### src/rtl/decodificador_siete_segmentos.sv
// Receive side of the six-digit binary seven-segment bus: decodes one digit per
// strobe and publishes the 6-bit value only when a complete, in-order frame arrives.
module decodificador_siete_segmentos #(
    parameter int unsigned TIMEOUT = 255
) (
    input  logic       clk,
    input  logic       rst,
    input  logic [6:0] entradaSegmentos,
    input  logic [2:0] entradaDigito,
    input  logic       entradaValida,
    output logic [5:0] salidaContador,
    output logic       salidaValida,
    output logic       salidaError,
    output logic [1:0] codigoError,
    output logic [7:0] contadorErrores
);

    typedef enum logic {
        ESPERA,
        CAPTURA
    } estado_t;

    localparam logic [6:0] PATRON_CERO = 7'b1000000;
    localparam logic [6:0] PATRON_UNO  = 7'b1111001;
    localparam logic [8:0] LIMITE      = 9'(TIMEOUT);

    localparam logic [1:0] COD_PATRON    = 2'b01;
    localparam logic [1:0] COD_SECUENCIA = 2'b10;
    localparam logic [1:0] COD_TIEMPO    = 2'b11;

    estado_t     estado_q, estado_d;
    logic [2:0]  n_q, n_d;
    logic [7:0]  inactivo_q, inactivo_d;
    logic [5:0]  sombra_q, sombra_d;
    logic [5:0]  salida_q, salida_d;
    logic        valida_q, valida_d;
    logic        error_q, error_d;
    logic [1:0]  codigo_q, codigo_d;
    logic [7:0]  errores_q, errores_d;

    logic        patron_ok;
    logic        bit_dec;
    logic        aborto;
    logic [1:0]  causa;
    logic        completo;

    assign patron_ok = (entradaSegmentos == PATRON_CERO) || (entradaSegmentos == PATRON_UNO);
    assign bit_dec   = (entradaSegmentos == PATRON_UNO);

    always_ff @(posedge clk) begin
        if (rst) begin
            estado_q   <= ESPERA;
            n_q        <= '0;
            inactivo_q <= '0;
            sombra_q   <= '0;
            salida_q   <= '0;
            valida_q   <= 1'b0;
            error_q    <= 1'b0;
            codigo_q   <= '0;
            errores_q  <= '0;
        end else begin
            estado_q   <= estado_d;
            n_q        <= n_d;
            inactivo_q <= inactivo_d;
            sombra_q   <= sombra_d;
            salida_q   <= salida_d;
            valida_q   <= valida_d;
            error_q    <= error_d;
            codigo_q   <= codigo_d;
            errores_q  <= errores_d;
        end
    end

    always_comb begin
        estado_d   = estado_q;
        n_d        = n_q;
        inactivo_d = inactivo_q;
        sombra_d   = sombra_q;
        aborto     = 1'b0;
        causa      = 2'b00;
        completo   = 1'b0;

        unique case (estado_q)
            ESPERA: begin
                inactivo_d = '0;
                // Non-zero indices are ignored so the block can lock onto a free-running bus.
                if (entradaValida && entradaDigito == 3'd0) begin
                    if (patron_ok) begin
                        sombra_d = {5'b0, bit_dec};
                        n_d      = 3'd1;
                        estado_d = CAPTURA;
                    end else begin
                        aborto = 1'b1;
                        causa  = COD_PATRON;
                    end
                end
            end
            CAPTURA: begin
                if (entradaValida) begin
                    inactivo_d = '0;
                    if (!patron_ok) begin
                        aborto   = 1'b1;
                        causa    = COD_PATRON;
                        n_d      = '0;
                        estado_d = ESPERA;
                    end else if (entradaDigito == n_q) begin
                        sombra_d[n_q] = bit_dec;
                        if (n_q == 3'd5) begin
                            completo = 1'b1;
                            n_d      = '0;
                            estado_d = ESPERA;
                        end else begin
                            n_d = n_q + 3'd1;
                        end
                    end else begin
                        aborto = 1'b1;
                        causa  = COD_SECUENCIA;
                        // An out-of-order digit 0 doubles as the start of a fresh frame.
                        if (entradaDigito == 3'd0) begin
                            sombra_d = {5'b0, bit_dec};
                            n_d      = 3'd1;
                        end else begin
                            n_d      = '0;
                            estado_d = ESPERA;
                        end
                    end
                end else if (LIMITE != 9'd0) begin
                    if ({1'b0, inactivo_q} + 9'd1 >= LIMITE) begin
                        aborto     = 1'b1;
                        causa      = COD_TIEMPO;
                        inactivo_d = '0;
                        n_d        = '0;
                        estado_d   = ESPERA;
                    end else begin
                        inactivo_d = inactivo_q + 8'd1;
                    end
                end
            end
            default: begin
                n_d      = '0;
                estado_d = ESPERA;
            end
        endcase
    end

    always_comb begin
        salida_d  = completo ? sombra_d : salida_q;
        valida_d  = completo;
        error_d   = aborto;
        codigo_d  = aborto ? causa : codigo_q;
        errores_d = errores_q;
        if (aborto && errores_q != 8'hFF) begin
            errores_d = errores_q + 8'd1;
        end
    end

    assign salidaContador  = salida_q;
    assign salidaValida    = valida_q;
    assign salidaError     = error_q;
    assign codigoError     = codigo_q;
    assign contadorErrores = errores_q;

endmodule
### config.mk
export PLATFORM = ihp-sg13g2
export DESIGN_NAME = decodificador_siete_segmentos
export DESIGN_NICKNAME = d
export VERILOG_FILES = /design/src/rtl/decodificador_siete_segmentos.sv
export SDC_FILE = /design/constraint.sdc
export NUM_CORES = 1
export LEC_CHECK = 0
export ABC_AREA = 1
export BUFFER_PORTS_ARGS = -buffer_cell sg13g2_buf_2
export CAP_MARGIN = 15
export CELL_PAD_IN_SITES_DETAIL_PLACEMENT = 1
export CELL_PAD_IN_SITES_GLOBAL_PLACEMENT = 1
export CORE_MARGIN = 20
export CORE_UTILIZATION = 39
export CTS_CLUSTER_DIAMETER = 200
export DETAILED_ROUTE_END_ITERATION = 16
export PLACE_DENSITY_LB_ADDON = 0.2
export SETUP_SLACK_MARGIN = 0.05
export SLEW_MARGIN = 20
export SYNTH_ARGS = -nofsm -noshare
export SYNTH_HDL_FRONTEND = slang
export SYNTH_SLANG_ARGS = --single-unit
### constraint.sdc
create_clock -name clk -period 1.3 [get_ports clk]
set_clock_uncertainty 0.1 [all_clocks]
set_input_delay 0.26 -clock clk [delete_from_list [all_inputs] [get_ports clk]]
set_output_delay 0.26 -clock clk [all_outputs]
set_load 0.1 [all_outputs]
**Yosys cells after proc, flatten, opt, wreduce, memory -nomap -nowiden**

Index checks and enable logic that the tools add are counted.
W data, S select, Z words.

- Logic and storage cells: 81
- Flip-flop bits (word level): 36
- Output and inout bits: 18
- Input bits: 13

- Add/subtract/negate cells: 4
- Reductions and logical operators: 6
- Bitwise gates (word level): 1
- Equal/unequal tests: 8
- Magnitude comparators: 3
- Mux-type cells: 50

Operators by type and width:

| cell | count |
|---|---|
| $mux W6 | 6 |
| $mux W1 | 23 |
| $mux W3 | 7 |
| $add A8 B1 Y8 const B | 2 |
| $mux W8 | 2 |
| $pmux W8 S2 | 1 |
| $eq A7 B7 Y1 const B | 2 |
| $pmux W6 S2 | 1 |
| $add A8 B1 Y9 const B | 1 |
| $ge A9 B8 Y1 const B | 1 |
| $mux W2 | 4 |
| $ne A8 B8 Y1 const B | 1 |
| $bwmux W6 | 1 |
| $pmux W3 S2 | 1 |
| $lt A3 B4 Y1 const B | 1 |
| $ne A2 B2 Y1 const B | 2 |
| $pmux W1 S2 | 2 |
| $pmux W2 S2 | 1 |
| $add A3 B1 Y3 const B | 1 |
| $demux W1 S3 | 1 |
| $eq A3 B3 Y1 | 1 |
| $eq A3 B3 Y1 const B | 1 |
| $ge A3 B1 Y1 const B | 1 |
| $logic_and A1 B1 Y1 | 3 |
| 5 further kinds | 5 |

**Longest topological paths before layout**

Gate-level depths: netlist of the first run.

- Depth in word-level cells: 9
- Mapped depth: 12
- Mapped depth without buffers: 12

**Worst setup path after synthesis of the first run**

Ideal clock, no wire load.

- Path type: register to register
- Start: register errores_q[0] (netlist: contadorErrores[0])
- End: register errores_q[3] (netlist: contadorErrores[3])
- Buffers on the path: 0
- Data required time: 1078 ps
- Stages on the path, launching flop included: 13
- Slack: -302 ps
- Arrival time: 1380 ps
- Library setup time: 122 ps
- Period minus slack after synthesis: 1602 ps
- Cell sequence: dfrbpq_1 -> nand2_1 -> inv_1 -> nand2_1 -> nor3_1 -> inv_1 -> nor2_1 -> nand2_1 -> nor2_1 -> nor2_1 -> nand3_1 -> nand2_1 -> nor2_1

- Cells in the longest elaborated chain, start to end: 2
- Elaborated cells between the ends (all ways): 3
- Classes of those cells: add/sub: 1; eq/ne: 1; reduce/logical: 1

RTL lines:

| element | line | RTL |
|---|---|---|
| from (decl) | 39 | `logic [7:0] errores_q, errores_d;` |
| from (signal assigned) | 70 | `errores_q <= errores_d;` |
| branches (longest 2 deep; another with $add A8 B1 Y8) | - |  |

Several ways; the timed one is not identified.
A chain may end at the register's enable or synchronous reset.

**Worst setup path in the final report of the first run**

- Start: register inactivo_q[0]
- End: register errores_q[6] (netlist: contadorErrores[6])

- Cells in the longest elaborated chain, start to end: 6

RTL lines:

| element | line | RTL |
|---|---|---|
| from (decl) | 33 | `logic [7:0] inactivo_q, inactivo_d;` |
| from (signal assigned) | 64 | `inactivo_q <= inactivo_d;` |
| $add A8 B1 Y9 | 128 | `if ({1'b0, inactivo_q} + 9'd1 >= LIMITE) begin` |
| $ge A9 B8 Y1 | 128 |  |
| $mux W1 | 128 |  |
| $mux W1 | 99 | `if (entradaValida) begin` |
| $pmux W1 S2 | 83 | `unique case (estado_q)` |
| $logic_and A1 B1 Y1 | 152 | `if (aborto && errores_q != 8'hFF) begin` |

Every way passes these cells.

==> results of run 1 <==
## per-stage QoR
stage          std cells  hold slack [ns]
2_1_floorplan        266            0.156
3_3_place_gp         347            0.191
3_5_place_dp         347            0.198
4_1_cts              387           0.0948
5_1_grt              386           0.0869
6_report             386            0.101
## Yosys cell counts (2+ instances only)
| library cell | instances |
|---|---|
| a21oi_1 | 21 |
| a22oi_1 | 2 |
| and2_1 | 2 |
| and3_1 | 2 |
| buf_1 | 3 |
| dfrbpq_1 | 35 |
| inv_1 | 29 |
| nand2_1 | 35 |
| nand2_2 | 2 |
| nand2b_1 | 5 |
| nand3_1 | 17 |
| nand4_1 | 3 |
| nor2_1 | 32 |
| nor2_2 | 2 |
| nor2b_1 | 6 |
| nor3_1 | 12 |
| nor4_1 | 3 |
| o21ai_1 | 9 |
| xnor2_1 | 4 |
## area by class of cell
type / instances / area (um2)
Clock buffer: 11 / 145
Clock inverter: 5 / 27.2
Fill cell: 604 / 3160
Inverter: 31 / 191
Multi-Input combinational cell: 161 / 1620
Sequential cell: 35 / 1730
Tie cell: 35 / 254
Timing Repair Buffer: 108 / 884
## power by group through the flow
stage / registers (W) / clock network, W / logic, W
after floorplan: 0.00149 / 0 / 0.0000365
after global placement: 0.00148 / 0 / 0.0000757
after detailed placement: 0.00148 / 0 / 0.0000767
after CTS: 0.00146 / 0.000581 / 0.0000813
after global routing: 0.00146 / 0.000626 / 0.0000959
final: 0.00146 / 0.000571 / 0.0000859
## cell families after synthesis
kind of cell | Yosys count
AND/OR/NAND/NOR | 123
flip-flops | 35
buffers and inverters | 35
AO/OA/AOI/OAI | 33
XOR/XNOR | 5
other | 1
## final timing paths
kind | to | slack, ns | cells past startpoint
worst max-delay path | contadorErrores[6] | -0.13 | 13
worst min-delay path | contadorErrores[7] | 0.10 | 2
worst max register to register | contadorErrores[6] | -0.13 | 13
worst min register to register | salidaContador[5] | 0.20 | 2
## critical path, stage by stage (launching register included)
cell	delay, ns
dfrbpq_2	0.19
nand2_2	0.06
nor2_2	0.08
buf_2	0.09
xnor2_1	0.14
nor2b_2	0.06
nand2_2	0.04
nand3_1	0.10
nand3_1	0.07
nand2_2	0.08
buf_8	0.10
buf_1	0.06
nand3_1	0.03
nor2b_1	0.09
## flip-flops by register name (all words and copies together) (netlist names)
register and count:
salidaValida 1, n_q 3, salidaContador 6, inactivo_q 8, codigoError 2, estado_q 1, salidaError 1, contadorErrores 8
sombra_q 5
## metal layers
metal   routed length (um)  share of wire [%]
Metal2                4950                 61
Metal3                3010                 37
Metal4                 107                1.3
Metal5                   0                  0
## timing repair
action                     CTS  global route
resized for setup           32            12
setup endpoints to repair   28            34
setup buffers               26             5
pin swaps                   16            11
==> results.yml, run 1 <==
sta:
  hold_violations: 0
  rsz0062_at_grt: "true"
  drv_fanout: 0
  setup_viol: 20
  fin_setup_tns_ns: -1.45
  drv_slew: 0
  finalCriticalPeriod_ns: 1.43
  fin_ws_ns: -0.134
  fin_crit_sh_pct: 110
  fmaxAchievable_mhz: 697
  worstMarginPinSlew_ns: 0.221
  max_slew_margin_pct: 91.2
drt:
  dr.pass1.iters: 4
  first_iter_violations: 117
  via_count: 1907
  vias_per_cell: 4.94
  wl_um: 8070
  ant_nets: 0
  remaining_drc_errors: 0
  avgRoutedWirePerCell_um: 20.9
cells_and_area:
  layout_commonest_cell: "buf_1"
  final_cell_mix: "buf_1, buf_2, tiehi"
  fin_nets: 394
  area_growth_pct: 45.3
  utilization_pct: 60.6
  drive_gt1_share_pct: 30.1
  finalInstanceArea_um2: 4860
  diodes: 0
clocking:
  root_buffer: "buf_4"
  cts_max_level: 3
  path_clk_slew_ns: 0.04
  cts_tree: "done"
  hold_buffers: 0
  cts_buffer_depth: 2
  cts.sinks: 35
  insertion_delay_ns: 0.23
  numCtsBuffers: 9
worst_setup_path:
  crit_arrival_ns: 1.45
  critPathLaunch: "inactivo_q[0]"
  cp-start-kind: "register"
  crit_required_ns: 1.31
  cp_max_fo: 8
  critPathKind: "register to register"
  regToRegStartpoint: "inactivo_q[0]"
  end_kind: "register"
place:
  port_buffers: 30
  dpl-instance-area_um2: 4330
  gp_congestion: 0.474
  hpwl_um: 5710
  dpl_worst_slack_ns: -0.280
pwr:
  ir_worst_vdd_mv: 4.22
  power_frac_clock_pct: 27.0
  intPower_w: 0.00177
  switching_power_w: 0.000347
  power.total_w: 0.00212
  switching_share_pct: 16.4
  combPwrFrac_pct: 4.1
  power_frac_seq_pct: 68.9
  leakage_nw: 172
  power_density_nw_per_um2: 436
floorplanning:
  start_util_pct: 41.7
  boundaryPins: 31
  core_area_um2: 8010
  rows: 23
  die-area_um2: 17600
  n_tap_cell: 0
  fp.dieH_um: 133
  fp.dieW_um: 133
run_status:
  violations: "negative setup slack"
  status: "complete, but fails checks"
grt:
  metal3_usage_pct: 8.83
  grt_overflow: 0
  grt_pass1_vias: 2060
  gr-usage-all-layers_pct: 6.62
  grt_max_degree: 9
  grt_pass1_wl_um: 12900
  antenna_found_initial: 0
  use_metal2_pct: 18.9
  use_metal4_pct: 0.108
  grt_busiest_layer: "Metal2"
logic_synthesis:
  syn_area_um2: 3340
  ys_ff_latch: 35
  syn_area_per_cell_um2: 14.4
  synth_area_leader_cell: "dfrbpq_1"
  synth_mux_area_share_pct: 0
  yosys.area_share.simple_pct: 30.9
  yosysWarningCount: 1
  synth_comb_area_leader: "simple AND/OR/NAND/NOR gates"
  synth_area_leaders: "dfrbpq_1, nand2_1, nor2_1, a21oi_1, inv_1"
  netlist_instances: 232
  synth_xor_area_share_pct: 2.17
  yosys.area.top_type_share_pct: 51.3
  synth_compound_area_share_pct: 9.23
  yosys.cell_types.count: 27
  synth_top_flop_cell: "dfrbpq_1"
  synth-seq-area-share_pct: 51.3
min_path:
  min_path_type: "input port to register"
  min-delay-start: "rst"
flow_run:
  maxCapViolCount: 0
Note: power is estimated with default switching activity, not from simulation.
==> run 2: changes to the inputs <==
CORE_UTILIZATION = 47   (was 39)
MAX_ROUTING_LAYER = Metal4   (was not set)
clock period = 1.8 ns   (was 1.3 ns; I/O delays follow)
==> run 2 against run 1 <==
  * The run now ends clean
  * Register-to-register slack better by 0.35 ns
  * Worst hold slack better by 0.089 ns
  * Via count fell by 14%
==> results.yml, run 2 (same netlist as run 1, synthesis figures left out) <==
clocking:
  cts_tree: "done"
  cts_buffer_depth: 2
  numCtsBuffers: 9
  cts.sinks: 35
  cts_max_level: 3
  hold_buffers: 0
  path_clk_slew_ns: 0.04
  root_buffer: "buf_4"
  insertion_delay_ns: 0.23
grt:
  grt_overflow: 0
  antenna_found_initial: 0
  grt_max_degree: 9
  grt_pass1_wl_um: 10800
  metal3_usage_pct: 9.46
  use_metal2_pct: 16.4
  grt_busiest_layer: "Metal2"
  gr-usage-all-layers_pct: 8.70
  use_metal4_pct: 0
  grt_pass1_vias: 1848
cells_and_area:
  drive_gt1_share_pct: 15.8
  seq_area_um2: 1710
  final_cell_mix: "dfrbpq_1, tiehi, inv_1, nand2_1, nor2_1"
  diodes: 0
  area_growth_pct: 21.9
  multi_input_area_um2: 1420
  fillCellCount: 509
  finalInstanceArea_um2: 4080
  fin_nets: 326
run_status:
  status: "completed"
worst_setup_path:
  crit_slowest_cell: "dfrbpq_1"
  r2r_end: "contadorErrores[5]"
  end_kind: "register"
  cp-start-kind: "register"
  regToRegStartpoint: "inactivo_q[0]"
  r2r_slack_ns: 0.21
  crit_top_cell: "nand2_1"
  crit_required_ns: 1.80
  crit_chain: "nand2_1, nor2_2, nand3_1, inv_1, nand2_1, nand3_1, nand3_1, nand2_1, buf_4, nand2_1, nand2_1, nor2b_1"
  reg2regPathDepth: 12
  cpPeakStageDelay_ns: 0.21
  critPathKind: "register to register"
  cp_max_fo: 8
  critPathLaunch: "inactivo_q[0]"
  crit_arrival_ns: 1.59
place:
  hpwl_um: 5080
  gp_congestion: 0.676
  dpl-instance-area_um2: 3890
  port_buffers: 30
sta:
  hold_violations: 0
  fin_crit_sh_pct: 88.1
  setup_viol: 0
  rsz0062_at_grt: "false"
  fmaxAchievable_mhz: 630
  finalCriticalPeriod_ns: 1.59
  drv_slew: 0
  max_slew_margin_pct: 82.9
  worstMarginPinSlew_ns: 0.428
  fin_setup_tns_ns: 0
  drv_fanout: 0
floorplanning:
  start_util_pct: 50.1
  boundaryPins: 31
  fp.dieH_um: 124
  n_tap_cell: 0
  rows: 21
  fp.dieW_um: 124
  core_area_um2: 6670
  die-area_um2: 15500
drt:
  vias_per_cell: 5.22
  via_count: 1649
  first_iter_violations: 55
  remaining_drc_errors: 0
  wl_um: 6380
  dr.pass1.iters: 4
  ant_nets: 0
  avgRoutedWirePerCell_um: 20.2
min_path:
  worstHoldEndpoint: "inactivo_q[0]"
  min_path_type: "register to register"
  min_delay_path_depth: 1
  min-delay-start: "inactivo_q[0]"
pwr:
  ir_worst_vdd_mv: 3.39
  leakage_nw: 139
  power_density_nw_per_um2: 365
flow_run:
  maxCapViolCount: 0
-- run 2: metal layers --
metal | vias up | routed length [um]
Metal4 | 0 | 59
Metal3 | 13 | 2780
Metal2 | 724 | 3550
Metal5 | - | 0
Metal1 | 912 | -
-- run 2: report_power, final --
part | internal (W) | switching [W] | total, W
sequential | 0.00105 | 0.00000101 | 0.00105
combinational | 0.0000156 | 0.0000362 | 0.0000519
clock | 0.000191 | 0.000193 | 0.000384
-- run 2: critical path, delay by kind of cell, from the launching register on --
kind                   cells  cell delay, ns
buffers and inverters      2            0.22
AND/OR/NAND/NOR           10            0.94
flip-flops                 1            0.21
-- run 2: worst max path at each step --
stage / endpoint / slack [ns] / cells past startpoint
6_report: contadorErrores[5] / 0.21 / 12
3_3_place_gp: contadorErrores[4] / 0.12 / 11
4_1_cts: contadorErrores[5] / 0.08 / 12
2_1_floorplan: contadorErrores[3] / 0.20 / 12
3_5_place_dp: contadorErrores[5] / 0.08 / 12
5_1_grt: contadorErrores[5] / 0.03 / 12
-- run 2: layout make-up --
type,count,area share (%)
sequential,35,42.1
inverter,31,4.32
tie,35,6.23
clock inverter,5,0.668
clock buffer,9,3.21
timing repair buffer,40,8.64
multi-input combinational,161,34.9
-- run 2: metrics by stage --
step | utilization (%) | total power (W) | cells | hold WS, ns | setup slack (ns)
2_1_floorplan | - | 0.00110 | 266 | 0.156 | 0.198
5_1_grt | 61.1 | 0.00154 | 316 | 0.194 | 0.0253
3_5_place_dp | 58.3 | 0.00112 | 300 | 0.175 | 0.0758
4_1_cts | 60.7 | 0.00150 | 314 | 0.192 | 0.0786
3_3_place_gp | 58.3 | 0.00111 | 300 | 0.177 | 0.119
6_report | 61.1 | 0.00149 | 316 | 0.190 | 0.213
-- run 2: timing repair --
action	4_1_cts	5_1_grt
endpoints found under the setup margin	0	8
resized for setup	0	4
setup buffers	0	2
